### src/rtl/tiny16_pkg.sv
// Shared definitions for the tiny16 memory subsystem.
// - TINY16_ADDR_W / TINY16_DATA_W: default bus widths shared with `memory`
// - mem_master_state_t: sequencer states of mem_master
package tiny16_pkg;

  localparam int unsigned TINY16_ADDR_W = 16;
  localparam int unsigned TINY16_DATA_W = 16;

  typedef enum logic [2:0] {
    IDLE  = 3'd0,
    ADDR  = 3'd1,
    WRITE = 3'd2,
    READ  = 3'd3,
    CAPT  = 3'd4,
    RESP  = 3'd5
  } mem_master_state_t;

endpackage

### src/rtl/mem_master.sv
// Bus-master sequencer for the single-port `memory` strobe interface.
// Accepts one read/write request per valid/ready handshake, splits it into
// the memory address phase (addr_en) and data phase (in_en / out_en), and
// returns read data or a write acknowledge on a valid/ready response channel.
// A shadow copy of the memory MAR allows the address phase to be skipped when
// the requested address is already loaded (MAR_TRACK=1).
// Ports:
//   clk, rst_n                         clock, async active-low reset
//   req_valid/req_ready/req_we/
//   req_addr/req_wdata                 request channel
//   rsp_valid/rsp_ready/rsp_we/
//   rsp_rdata                          response channel
//   addr_en/addr, in_en/in, out_en/out memory strobe interface
module mem_master
  import tiny16_pkg::*;
#(
  parameter int unsigned ADDR_W    = TINY16_ADDR_W,
  parameter int unsigned DATA_W    = TINY16_DATA_W,
  parameter bit          MAR_TRACK = 1'b1
) (
  input  logic              clk,
  input  logic              rst_n,
  input  logic              req_valid,
  output logic              req_ready,
  input  logic              req_we,
  input  logic [ADDR_W-1:0] req_addr,
  input  logic [DATA_W-1:0] req_wdata,
  output logic              rsp_valid,
  input  logic              rsp_ready,
  output logic              rsp_we,
  output logic [DATA_W-1:0] rsp_rdata,
  output logic              addr_en,
  output logic [ADDR_W-1:0] addr,
  output logic              in_en,
  output logic [DATA_W-1:0] in,
  output logic              out_en,
  input  logic [DATA_W-1:0] out
);

  mem_master_state_t state, state_nxt;

  logic              we_q;
  logic [DATA_W-1:0] wdata_q;
  logic [ADDR_W-1:0] addr_q;
  logic [DATA_W-1:0] in_q;
  logic [ADDR_W-1:0] mar_q;
  logic              mar_known;
  logic              rsp_we_q;
  logic [DATA_W-1:0] rsp_rdata_q;
  logic              mar_hit;

  assign mar_hit = MAR_TRACK && mar_known && (mar_q == req_addr);

  always_comb begin
    state_nxt = state;
    unique case (state)
      IDLE:    if (req_valid) state_nxt = mar_hit ? (req_we ? WRITE : READ) : ADDR;
      ADDR:    state_nxt = we_q ? WRITE : READ;
      WRITE:   state_nxt = RESP;
      READ:    state_nxt = CAPT;
      CAPT:    state_nxt = RESP;
      RESP:    if (rsp_ready) state_nxt = IDLE;
      default: state_nxt = IDLE;
    endcase
  end

  always_comb begin
    req_ready = 1'b0;
    rsp_valid = 1'b0;
    addr_en   = 1'b0;
    in_en     = 1'b0;
    out_en    = 1'b0;
    unique case (state)
      IDLE:    req_ready = 1'b1;
      ADDR:    addr_en   = 1'b1;
      WRITE:   in_en     = 1'b1;
      READ:    out_en    = 1'b1;
      RESP:    rsp_valid = 1'b1;
      default: ;
    endcase
  end

  // addr/in are separate registers loaded on entry to their strobe state, so
  // the memory-facing buses only move when their strobe rises. addr_q doubles
  // as the latched request address: on a MAR hit it already equals req_addr.
  always_ff @(posedge clk or negedge rst_n) begin
    if (!rst_n) begin
      state       <= IDLE;
      we_q        <= 1'b0;
      wdata_q     <= '0;
      addr_q      <= '0;
      in_q        <= '0;
      mar_q       <= '0;
      mar_known   <= 1'b0;
      rsp_we_q    <= 1'b0;
      rsp_rdata_q <= '0;
    end else begin
      state <= state_nxt;
      if (state == IDLE && req_valid) begin
        we_q    <= req_we;
        wdata_q <= req_wdata;
      end
      if (state == IDLE && state_nxt == ADDR) begin
        addr_q <= req_addr;
      end
      if (state_nxt == WRITE && state != WRITE) begin
        in_q <= (state == IDLE) ? req_wdata : wdata_q;
      end
      if (state == ADDR) begin
        mar_q     <= addr_q;
        mar_known <= 1'b1;
      end
      if (state == CAPT) begin
        rsp_rdata_q <= out;
      end
      if (state_nxt == RESP && state != RESP) begin
        rsp_we_q <= we_q;
      end
    end
  end

  assign addr      = addr_q;
  assign in        = in_q;
  assign rsp_we    = rsp_we_q;
  assign rsp_rdata = rsp_rdata_q;

endmodule

### config.mk
export PLATFORM = ihp-sg13g2
export DESIGN_NAME = mem_master
export DESIGN_NICKNAME = d
export VERILOG_FILES = /design/src/rtl/tiny16_pkg.sv /design/src/rtl/mem_master.sv
export SDC_FILE = /design/constraint.sdc
export NUM_CORES = 1
export LEC_CHECK = 0
export BUFFER_PORTS_ARGS = -buffer_cell sg13g2_buf_2
export CORE_ASPECT_RATIO = 1.2
export CORE_MARGIN = 20
export CORE_UTILIZATION = 40
export DETAILED_ROUTE_END_ITERATION = 10
export PLACE_DENSITY = 0.69
export SYNTH_ARGS = -nofsm -noshare
export SYNTH_HDL_FRONTEND = slang
export SYNTH_SLANG_ARGS = --single-unit
### constraint.sdc
create_clock -name clk -period 2.9 [get_ports clk]
set_clock_uncertainty 0.15 [all_clocks]
set_input_delay 0.435 -clock clk [delete_from_list [all_inputs] [get_ports clk]]
set_output_delay 0.435 -clock clk [all_outputs]
set_load 0.005 [all_outputs]
### ihp-sg13g2_excerpts/config.mk
# From ihp-sg13g2/config.mk (excerpt)
# The design's config.mk overrides what is set with ?=.
export DONT_USE_CELLS += \
sg13g2_lgcp_1 \
sg13g2_sighold \
sg13g2_slgcp_1 \
sg13g2_dfrbp_2
export CORE_MARGIN ?= 17.5
export PLACE_DENSITY ?= 0.65
export MIN_ROUTING_LAYER    ?= Metal2
export MAX_ROUTING_LAYER    ?= Metal5
### ihp-sg13g2_excerpts/tech.lef
# From ihp-sg13g2/lef/sg13g2_tech.lef (excerpt)
LAYER Metal2
  TYPE ROUTING ;
  DIRECTION VERTICAL ;
  PITCH 0.48 ;
  WIDTH 0.20 ;
END Metal2
LAYER Metal3
  TYPE ROUTING ;
  DIRECTION HORIZONTAL ;
  PITCH 0.42 ;
  WIDTH 0.20 ;
END Metal3
LAYER Metal4
  TYPE ROUTING ;
  DIRECTION VERTICAL ;
  PITCH 0.48 ;
  WIDTH 0.20 ;
END Metal4
LAYER Metal5
  TYPE ROUTING ;
  DIRECTION HORIZONTAL ;
  PITCH 0.42 ;
  WIDTH 0.20 ;
END Metal5
# From ihp-sg13g2/lef/sg13g2_stdcell.lef (excerpt)
SITE CoreSite
  CLASS CORE ;
  SIZE 0.48 BY 3.78 ;
END CoreSite
### ihp-sg13g2_excerpts/setRC.tcl
# From ihp-sg13g2/setRC.tcl (excerpt)
# kohm/um and pF/um, for estimates until the routed wires are extracted.
set_layer_rc -layer Metal2 -resistance 2.53519E-03 -capacitance 1.69121E-04
set_layer_rc -layer Metal3 -resistance 1.54329E-03 -capacitance 1.82832E-04
set_layer_rc -layer Metal4 -resistance 6.31424E-04 -capacitance 1.66454E-04
set_layer_rc -layer Metal5 -resistance 6.84051E-04 -capacitance 8.57431E-05
set_wire_rc -signal -resistance 2.07259E-03 -capacitance 1.73072E-04
set_wire_rc -clock -resistance 2.48603E-03 -capacitance 1.44812E-04
### ihp-sg13g2_excerpts/cells.lib
/* An excerpt, not the whole library; the values are those that the flow read. Cells: for some kinds
   of gate, the type with the most total area after synthesis (run 1). Some cells of the worst setup
   path after synthesis (run 1) are included. Some of that path's arcs have their delay table, with
   only the index points near the path's slews and loads. Where several tables fit an arc's edges,
   the slowest sets its delay; tables that set no delay on this path are left out. Further tables
   are examples, with their first few index points only. Everything else is left out. */
/* ihp-sg13g2/lib/sg13g2_stdcell_typ_1p20V_25C.lib */
library (sg13g2_stdcell_typ_1p20V_25C) {
  delay_model : table_lookup;
  capacitive_load_unit (1,pf);
  leakage_power_unit : "1pW";
  time_unit : "1ns";
  voltage_unit : "1V";
  nom_temperature : 25;
  nom_voltage : 1.2;
  operating_conditions (sg13g2_stdcell_typ_1p20V_25C) {
    process : 1;
    temperature : 25;
    voltage : 1.2;
  }
  lu_table_template (TIMING_DELAY_7x7ds1) {
    variable_1 : input_net_transition;
    variable_2 : total_output_net_capacitance;
  }
  power_lut_template (passive_POWER_7x1ds1) {
    variable_1 : input_transition_time;
  }
  cell (sg13g2_a21oi_2) {
    area : 14.5152;
    pin (Y) {
      direction : "output";
      function : "!((A1*A2)+B1)";
      timing () {
        related_pin : "A2";
        timing_sense : negative_unate;
        timing_type : combinational;
        cell_fall (TIMING_DELAY_7x7ds1) {
          index_1 ("0.0186, 0.0966");
          index_2 ("0.001, 0.0468");
          values ( \
            "0.0407251, 0.137925", \
            "0.0687005, 0.175312" \
          );
        }
      }
    }
    pin (A1) {
      direction : "input";
      capacitance : 0.00581304;
      rise_capacitance : 0.00575811;
      fall_capacitance : 0.00586796;
    }
    pin (A2) {
      direction : "input";
      capacitance : 0.00608028;
      rise_capacitance : 0.00617136;
      fall_capacitance : 0.0059892;
    }
    pin (B1) {
      direction : "input";
      capacitance : 0.00564011;
      rise_capacitance : 0.00578165;
      fall_capacitance : 0.00549856;
    }
  }
  cell (sg13g2_a221oi_1) {
    area : 14.5152;
    cell_leakage_power : 157.856;
    pin (Y) {
      direction : "output";
      function : "!((A1*A2)+(B1*B2)+C1)";
    }
    pin (A1) {
      direction : "input";
      capacitance : 0.00296655;
      rise_capacitance : 0.00294125;
      fall_capacitance : 0.00299185;
    }
    pin (A2) {
      direction : "input";
      capacitance : 0.00300247;
      rise_capacitance : 0.00305076;
      fall_capacitance : 0.00295419;
    }
    pin (B1) {
      direction : "input";
      capacitance : 0.00292453;
      rise_capacitance : 0.00291621;
      fall_capacitance : 0.00293285;
    }
    pin (B2) {
      direction : "input";
      capacitance : 0.00302059;
      rise_capacitance : 0.00308525;
      fall_capacitance : 0.00295594;
    }
    pin (C1) {
      direction : "input";
      capacitance : 0.0028559;
      rise_capacitance : 0.00293337;
      fall_capacitance : 0.00277843;
    }
  }
  cell (sg13g2_and3_1) {
    area : 12.7008;
    pin (X) {
      direction : "output";
      function : "(A*B*C)";
      timing () {
        related_pin : "C";
        timing_sense : positive_unate;
        timing_type : combinational;
        cell_rise (TIMING_DELAY_7x7ds1) {
          index_1 ("0.0966, 0.174, 0.3294");
          index_2 ("0.001, 0.0234");
          values ( \
            "0.132, 0.208011", \
            "0.152779, 0.230248", \
            "0.18448, 0.264937" \
          );
        }
      }
    }
    pin (A) {
      direction : "input";
      capacitance : 0.00253572;
      rise_capacitance : 0.0025286;
      fall_capacitance : 0.00254283;
    }
    pin (B) {
      direction : "input";
      capacitance : 0.00251441;
      rise_capacitance : 0.00255653;
      fall_capacitance : 0.00247229;
    }
    pin (C) {
      direction : "input";
      capacitance : 0.00252248;
      rise_capacitance : 0.00257661;
      fall_capacitance : 0.00246835;
    }
  }
  cell (sg13g2_buf_8) {
    area : 23.5872;
    pin (X) {
      direction : "output";
      function : "A";
      timing () {
        related_pin : "A";
        timing_sense : positive_unate;
        timing_type : combinational;
        cell_rise (TIMING_DELAY_7x7ds1) {
          index_1 ("0.0186, 0.0966");
          index_2 ("0.001, 0.1872, 0.312");
          values ( \
            "0.0558704, 0.128711, 0.172578", \
            "0.0936785, 0.167695, 0.211413" \
          );
        }
        cell_fall (TIMING_DELAY_7x7ds1) {
          index_1 ("0.0186, 0.0966, 0.174, 0.3294");
          index_2 ("0.001, 0.1872, 0.312");
          values ( \
            "0.0630408, 0.128584, 0.164302", \
            "0.100198, 0.166951, 0.202729", \
            "0.124937, 0.193854, 0.229647", \
            "0.160674, 0.234479, 0.270332" \
          );
        }
      }
    }
    pin (A) {
      direction : "input";
      capacitance : 0.00856578;
      rise_capacitance : 0.00870885;
      fall_capacitance : 0.00842272;
    }
  }
  cell (sg13g2_dfrbpq_1) {
    area : 48.9888;
    cell_leakage_power : 510.516;
    pin (Q) {
      direction : "output";
      function : "IQ";
    }
    pin (CLK) {
      direction : "input";
      capacitance : 0.00276968;
      rise_capacitance : 0.00296935;
      fall_capacitance : 0.00253673;
      internal_power () {
        rise_power (passive_POWER_7x1ds1) {
          index_1 ("0.0186, 0.0966, 0.174");
          values ( \
            "0.0110468, 0.0106605, 0.0106869" \
          );
        }
      }
    }
    pin (D) {
      direction : "input";
      capacitance : 0.00141962;
      rise_capacitance : 0.00140953;
      fall_capacitance : 0.00142972;
    }
    pin (RESET_B) {
      direction : "input";
      capacitance : 0.00508666;
      rise_capacitance : 0.00509659;
      fall_capacitance : 0.00507838;
    }
    ff (IQ,IQN) {
      clear : "RESET_B'";
      clocked_on : "CLK";
      next_state : "D";
    }
  }
  cell (sg13g2_mux2_1) {
    area : 18.144;
    cell_leakage_power : 246.339;
    pin (X) {
      direction : "output";
      function : "(!S*A0)+(S*A1)";
      timing () {
        related_pin : "S";
        timing_sense : negative_unate;
        timing_type : combinational;
        when : "(A0 * !A1)";
        cell_rise (TIMING_DELAY_7x7ds1) {
          index_1 ("0.0186, 0.0966");
          index_2 ("0.001, 0.0234, 0.039");
          values ( \
            "0.115562, 0.184804, 0.228487", \
            "0.148863, 0.218209, 0.261906" \
          );
        }
      }
    }
    pin (A0) {
      direction : "input";
      capacitance : 0.00278055;
      rise_capacitance : 0.00282301;
      fall_capacitance : 0.00273808;
    }
    pin (A1) {
      direction : "input";
      capacitance : 0.00288461;
      rise_capacitance : 0.0029269;
      fall_capacitance : 0.00284232;
    }
    pin (S) {
      direction : "input";
      capacitance : 0.00505031;
      rise_capacitance : 0.00509659;
      fall_capacitance : 0.00500403;
    }
  }
  cell (sg13g2_nor2b_1) {
    area : 9.072;
    cell_leakage_power : 130.258;
    pin (Y) {
      direction : "output";
      function : "!(A+!B_N)";
    }
    pin (A) {
      direction : "input";
      capacitance : 0.00292348;
      rise_capacitance : 0.00299738;
      fall_capacitance : 0.00284958;
    }
    pin (B_N) {
      direction : "input";
      capacitance : 0.00226593;
      rise_capacitance : 0.00229613;
      fall_capacitance : 0.00223574;
    }
  }
  cell (sg13g2_nor4_1) {
    area : 10.8864;
    pin (Y) {
      direction : "output";
      function : "!(A+B+C+D)";
      timing () {
        related_pin : "B";
        timing_sense : negative_unate;
        timing_type : combinational;
        cell_rise (TIMING_DELAY_7x7ds1) {
          index_1 ("0.0186, 0.0966");
          index_2 ("0.001, 0.0234");
          values ( \
            "0.110973, 0.377816", \
            "0.136035, 0.404107" \
          );
        }
      }
    }
    pin (A) {
      direction : "input";
      capacitance : 0.00298675;
      rise_capacitance : 0.0029524;
      fall_capacitance : 0.00302109;
    }
    pin (B) {
      direction : "input";
      capacitance : 0.003003;
      rise_capacitance : 0.00299387;
      fall_capacitance : 0.00301212;
    }
    pin (C) {
      direction : "input";
      capacitance : 0.00297233;
      rise_capacitance : 0.00298617;
      fall_capacitance : 0.00295848;
    }
    pin (D) {
      direction : "input";
      capacitance : 0.00283259;
      rise_capacitance : 0.00292446;
      fall_capacitance : 0.00274073;
    }
  }
  cell (sg13g2_xor2_1) {
    area : 14.5152;
    pin (X) {
      direction : "output";
      function : "(A^B)";
      timing () {
        related_pin : "A";
        timing_sense : positive_unate;
        timing_type : combinational;
        when : "!B";
        cell_fall (TIMING_DELAY_7x7ds1) {
          index_1 ("0.0186, 0.0966");
          index_2 ("0.001, 0.0234");
          values ( \
            "0.0876569, 0.14919", \
            "0.116582, 0.179129" \
          );
        }
      }
    }
    pin (A) {
      direction : "input";
      capacitance : 0.00574527;
      rise_capacitance : 0.00581365;
      fall_capacitance : 0.00567688;
    }
    pin (B) {
      direction : "input";
      capacitance : 0.00513561;
      rise_capacitance : 0.00521677;
      fall_capacitance : 0.00505445;
    }
  }
}
# The excerpt's cells in the synthesized netlist (run 1)

Instances and area:

| library cell                  | count | area of all instances (sq um) |
|---|---|---|
| dfrbpq_1                      | 86    | 4,213.0 |
| mux2_1                        | 81    | 1,469.7 |
| nor2b_1                       | 34    | 308.4 |
| a221oi_1                      | 17    | 246.8 |
| xor2_1                        | 14    | 203.2 |
| buf_8                         | 2     | 47.2 |
| nor4_1                        | 2     | 21.8 |
| a21oi_2                       | 1     | 14.5 |
| and3_1                        | 1     | 12.7 |
| types not in the excerpt (18) | 107   | 936.2 |
| all cells                     | 345   | 7,473.5 |

# Slew, load and delay along the worst setup path after synthesis (run 1)

Ideal clock, no wire load.

Kind: input-to-reg
Input arrival: 0.4350 ns

Arc by arc:

| library cell | arc     | edges        | slew at the input (ns) | load (pF) | arc delay (ns) |
|---|---|---|---|---|---|
| xor2_1       | A to X  | fall to fall | 0.0000                 | 0.0030    | 0.0863 |
| nor4_1       | B to Y  | fall to rise | 0.0435                 | 0.0057    | 0.1748 |
| and3_1       | C to X  | rise to rise | 0.1579                 | 0.0087    | 0.1750 |
| buf_8        | A to X  | rise to rise | 0.0560                 | 0.0302    | 0.0855 |
| a21oi_2      | A2 to Y | rise to fall | 0.0301                 | 0.0434    | 0.1362 |
| buf_8        | A to X  | fall to fall | 0.1440                 | 0.0473    | 0.1323 |
| mux2_1       | S to X  | fall to rise | 0.0374                 | 0.0014    | 0.1249 |

Arrival time: 1.3500 ns
Required time: 2.6327 ns
Path slack: 1.2827 ns

==> flow_metrics.py, run 1 <==
metrics = {
    "power_and_ir_drop": {
        "peakVddDrop_uv": 4510,
        "power_density_nw_per_um2": 569,
        "p_leak_nw": 603,
        "power_mw": 5.31,
    },
    "clocking": {
        "clk_pin_slew_ps": 30,
        "numCtsBuffers": 17,
        "clk_latency_ps": 300,
        "postCtsSetupBuffers": 0,
        "root_buffer": "buf_8",
        "hold_buffers": 0,
        "htreeDepth": 4,
        "cts_tree": "built",
        "clock_sinks": 86,
        "cts_repair_resize_count": 0,
        "cts_buffer_depth": 2,
    },
    "drt": {
        "dr.first_iter.drc_count": 151,
        "wirelength_um": 15300,
        "antenna_left": 0,
        "wl_metal2_um": 7770,
        "wl_metal3_um": 7360,
        "vias": 3106,
        "drt-vias-per-instance": 6.26,
        "route.top_layer_used": "Metal4",
        "drt-wirelength-per-cell_um": 30.9,
        "drc": 0,
        "dr.pass1.iters": 4,
        "wl_metal4_um": 199,
    },
    "floorplanning": {
        "coreArea_sq_um": 17900,
        "start_util": 0.419,
        "die_width_um": 165,
        "die-area_sq_um": 31300,
        "nWellTaps": 0,
        "rows": 38,
        "die_h_um": 190,
        "io_pins": 107,
    },
    "setup_path": {
        "required_ps": 2320,
        "endpoint_kind": "primary output",
        "cp.arrival_ps": 1360,
        "rrSetupSlack_ps": 1060,
        "start_kind": "flip-flop",
        "cp_max_fo": 8,
        "crit_type": "flip-flop to primary output",
    },
    "run": {
        "cap_violations": 0,
    },
    "placement": {
        "io_buffers": 106,
        "hpwl_um": 12100,
        "dp_slack_ps": 924,
        "dpl.cell_count": 469,
        "place.gp.congestion": 0.534,
    },
    "sta": {
        "clock.fmax_mhz": 514,
        "setup_slack_ps": 955,
        "slew_viol_final": 0,
        "final.period_utilization": 0.671,
        "finalCriticalPeriod_ps": 1950,
        "setup-tns-final_ps": 0,
        "hold_viol": 0,
        "fanout_violations": 1,
        "rsz0062_at_grt": "false",
        "setup_viol": 0,
        "tightestPinTransition_ps": 321,
        "max_slew_margin": 0.872,
    },
    "synth": {
        "yosys.area_share.xor_xnor": 0.0291,
        "yosysSeqAreaShare": 0.564,
        "ys.flop_type": "dfrbpq_1",
        "ys_top_cells_by_area": "dfrbpq_1 56%, mux2_1 20%, nor2b_1 4.1%",
        "avgSynthCellArea_sq_um": 21.7,
        "synth_seq_cells": 86,
        "yosys_warnings": 1,
        "synth.mux.area_fraction": 0.197,
        "yosys.area.top_type_share": 0.564,
        "synth_compound_area_frac": 0.0430,
        "synth_cell_types": 27,
        "yosys.area.top_type": "dfrbpq_1",
        "synth-simple-area-share": 0.137,
        "synthCells": 345,
        "synth_comb_area_leader": "multiplexers",
        "synthesis.area_sq_um": 7470,
        "syn-num-nets": 398,
    },
    "cells_and_area": {
        "fillers": 973,
        "fin_cells": 496,
        "final_common_cell": "buf_2",
        "final_core_util": 0.522,
        "final_net_count": 541,
        "drive_gt1_frac": 0.254,
        "layout_common_cells": "107 x buf_2, 86 x dfrbpq_1, 81 x mux2_1",
        "diodes": 0,
        "area_delta_synth_final_pct": 24.8,
    },
    "global_route": {
        "grt_usage": 0.0685,
        "grt-ovfl-total": 0,
        "grt_pass1_vias": 3393,
        "grt_pass1_wl_um": 23800,
        "antenna_found_initial": 0,
        "grt_start_max_net_pins": 17,
    },
    "hold_path": {
        "min_path_type": "flip-flop to flip-flop",
    },
    "outcome": {
        "violations": "fanout limit",
        "outcome": "finished, violations left",
    },
}
## critical path, stage by stage, from the launching register on
cell,delay (ps)
dfrbpq_1,210
or2_1,150
nor2_1,250
buf_1,300
buf_2,150
## cells by family (layout without fill, tap and decap cells)
family | Yosys count | count (layout)
simple gates | 112 | 112
flops | 86 | 86
mux | 81 | 81
buf+inv | 27 | 178
compound gates | 24 | 24
xor+xnor | 15 | 15
## where the power goes
part / switching, mW / internal [mW] / total, mW
clock: 0.377 / 0.835 / 1.21
sequential: 0.222 / 2.36 / 2.58
combinational: 0.649 / 0.868 / 1.52
## sequential cells by signal, summed over array words and instances, names as in the netlist
name / flops
addr: 16
rsp_we: 1
we_q: 1
state: 3
wdata_q: 16
in: 16
rsp_rdata: 16
mar_known: 1
mar_q: 16
## per-layer routing
layer,up-vias,GRT usage
Metal1,1599,-
Metal2,1455,0.162
Metal3,52,0.116
Metal4,0,0
Metal5,-,0
## per-stage QoR
step,hold slack (ps),instance area (sq um)
floorplan,112,7470
global placement,123,8530
detailed placement,136,8530
CTS,145,9330
global route,146,9330
finish,148,9330
## synthesized netlist by cell type, types with 3 or more instances
| cell type | number |
|---|---|
| dfrbpq_1 | 86 |
| mux2_1 | 81 |
| nor2b_1 | 34 |
| nand2_1 | 22 |
| nand3_1 | 18 |
| a221oi_1 | 17 |
| buf_1 | 16 |
| nand4_1 | 16 |
| xor2_1 | 14 |
| buf_2 | 5 |
| nor2_1 | 5 |
| inv_1 | 4 |
| nand2b_1 | 4 |
| or2_1 | 4 |
| o21ai_1 | 3 |
## final timing paths
kind	startpoint	endpoint	cells past startpoint
worst min register to register	mar_known	mar_known	1
worst max register to register	state[2]	addr[12]	6
worst max-delay path	state[2]	req_ready	4
max in group asynchronous	rst_n	rsp_rdata[0]	4
min in group asynchronous	rst_n	in[1]	1
worst min-delay path	mar_known	mar_known	1
## area by class of cell
class,count,area (sq um),area share
Clock buffer,17,749,0.0803
Clock inverter,10,54.4,0.00583
Inverter,4,21.8,0.00233
Multi-Input combinational cell,232,3030,0.325
Sequential cell,86,4210,0.452
Timing Repair Buffer,147,1260,0.135
(Power assumes the default switching activity.)
==> run 2: changes to the inputs <==
--- a/config.mk
+++ b/config.mk
@@ -10,7 +10,7 @@
 export CORE_MARGIN = 20
 export CORE_UTILIZATION = 40
 export DETAILED_ROUTE_END_ITERATION = 10
-export PLACE_DENSITY = 0.69
+export PLACE_DENSITY = 0.72
 export SYNTH_ARGS = -nofsm -noshare
 export SYNTH_HDL_FRONTEND = slang
 export SYNTH_SLANG_ARGS = --single-unit
==> constraint.sdc (replaced) <==
create_clock -name clk -period 1.6 [get_ports clk]
set_clock_uncertainty 0.15 [all_clocks]
set_input_delay 0.24 -clock clk [delete_from_list [all_inputs] [get_ports clk]]
set_output_delay 0.24 -clock clk [all_outputs]
set_load 0.005 [all_outputs]
==> flow_metrics.py, run 2 (synthesized netlist as in run 1, its figures left out) <==
metrics = {
    "power_and_ir_drop": {
        "power_density_nw_per_um2": 952,
        "p_leak_nw": 565,
        "peakVddDrop_uv": 12200,
    },
    "clocking": {
        "cts_buffer_depth": 2,
        "htreeDepth": 4,
        "clk_pin_slew_ps": 30,
        "clock_sinks": 86,
        "root_buffer": "buf_8",
        "numCtsBuffers": 17,
        "cts_tree": "built",
        "clk_latency_ps": 290,
    },
    "setup_path": {
        "start_kind": "input port",
        "endpoint_kind": "flip-flop",
        "startpoint": "req_addr[5]",
        "required_ps": 1610,
        "r2r-start": "state[2]",
        "cp.arrival_ps": 1550,
        "crit_type": "input port to flip-flop",
        "cp_max_fo": 8,
        "slowest_stage": "dlygate4sd3_1",
        "crit_chain": "dlygate4sd3_1 -> buf_2 -> xor2_1 -> nor4_2 -> nand2_2 -> buf_2 -> a221oi_1 -> nand3_1",
        "worst_path_largest_cell_delay_ps": 360,
        "crit_path_frequent_cell": "buf_2",
    },
    "sta": {
        "max_slew_margin": 0.906,
        "setup_slack_ps": 62.2,
        "hold_viol": 0,
        "clock.fmax_mhz": 650,
        "final.period_utilization": 0.961,
        "setup_viol": 0,
        "fanout_violations": 1,
        "slew_viol_final": 0,
        "rsz0062_at_grt": "false",
        "tightestPinTransition_ps": 236,
        "finalCriticalPeriod_ps": 1540,
        "setup-tns-final_ps": 0,
    },
    "floorplanning": {
        "coreArea_sq_um": 17900,
        "die_width_um": 165,
        "nWellTaps": 0,
        "die-area_sq_um": 31300,
        "rows": 38,
        "start_util": 0.419,
        "die_h_um": 190,
        "io_pins": 107,
    },
    "placement": {
        "hpwl_um": 12300,
        "place.gp.congestion": 0.532,
        "io_buffers": 106,
        "dp_slack_ps": 17.7,
    },
    "drt": {
        "drc": 0,
        "drt-vias-per-instance": 5.98,
        "dr.first_iter.drc_count": 162,
        "wirelength_um": 16100,
        "drt-wirelength-per-cell_um": 28.8,
        "vias": 3335,
        "antenna_left": 0,
        "dr.pass1.iters": 4,
    },
    "outcome": {
        "outcome": "finished, violations left",
        "violations": "fanout limit",
    },
    "global_route": {
        "grt_start_max_net_pins": 17,
        "grt_usage": 0.0712,
        "antenna_found_initial": 0,
        "grt_pass1_vias": 3690,
        "grt-ovfl-total": 0,
        "grt_pass1_wl_um": 24800,
    },
    "cells_and_area": {
        "diodes": 0,
        "final_common_cell": "buf_2",
        "layout_common_cells": "117 x buf_2, 86 x dfrbpq_1, 81 x mux2_1",
        "area_delta_synth_final_pct": 38.1,
        "drive_gt1_frac": 0.271,
        "final_net_count": 603,
        "final_core_util": 0.578,
    },
    "hold_path": {
        "hp-start": "req_wdata[14]",
        "min_path_type": "input port to flip-flop",
    },
    "run": {
        "cap_violations": 0,
    },
}
## run 2: changes by cell type in the layout (fill, tap and decap cells not counted), sizes merged
cell / change
dlygate4sd3: +45
buf: +17
## run 2: layout make-up
class                      count  area, sq um
fill                         889         7530
inverter                       4         21.8
clock inverter                10         54.4
multi-input combinational    232         3060
timing repair buffer         209         2220
sequential                    86         4210
clock buffer                  17          749
## run 2: where the power goes
| group | switching [mW] | internal (mW) |
|---|---|---|
| logic | 1.25 | 1.72 |
| clock network | 0.692 | 1.51 |
| registers | 0.388 | 4.27 |
| total | 2.33 | 7.50 |
## run 2: path summary, 6_finish.rpt
path / to / slack (ps) / cells past startpoint
min: wdata_q[14] / 20 / 2
max: in[14] / 60 / 8
min in group asynchronous: wdata_q[1] / 30 / 1
max reg2reg: wdata_q[7] / 100 / 7
max in group asynchronous: mar_q[14] / 790 / 3
min reg2reg: mar_known / 150 / 1
## run 2: per-stage QoR
step | area (sq um) | power (mW) | hold slack [ps] | std cells
global placement | 8720 | 7.45 | 122 | 484
finish | 10300 | 9.83 | 17.2 | 558
global route | 10300 | 10.3 | 4.95 | 558
detailed placement | 8720 | 7.55 | 140 | 484
floorplan | 7470 | 6.46 | 112 | 345
CTS | 10300 | 9.86 | 3.20 | 556
## run 2: critical path, delay by kind of cell
kind | cells | cell delay [ps]
simple gates | 3 | 440
xor+xnor | 1 | 100
compound gates | 1 | 170
buf+inv | 3 | 610
## run 2: what timing repair did
item,4_1_cts,5_1_grt
hold endpoints to repair,45,0
resized for setup,0,9
hold buffers,45,0
endpoints found under the setup margin,0,34
setup buffers,0,2
## run 2: per-layer routing
layer	GRT usage	vias up	wire, um
Metal4	0.000710	0	363
Metal1	-	1732	-
Metal3	0.114	62	7170
Metal2	0.175	1541	8520
Metal5	0	-	0
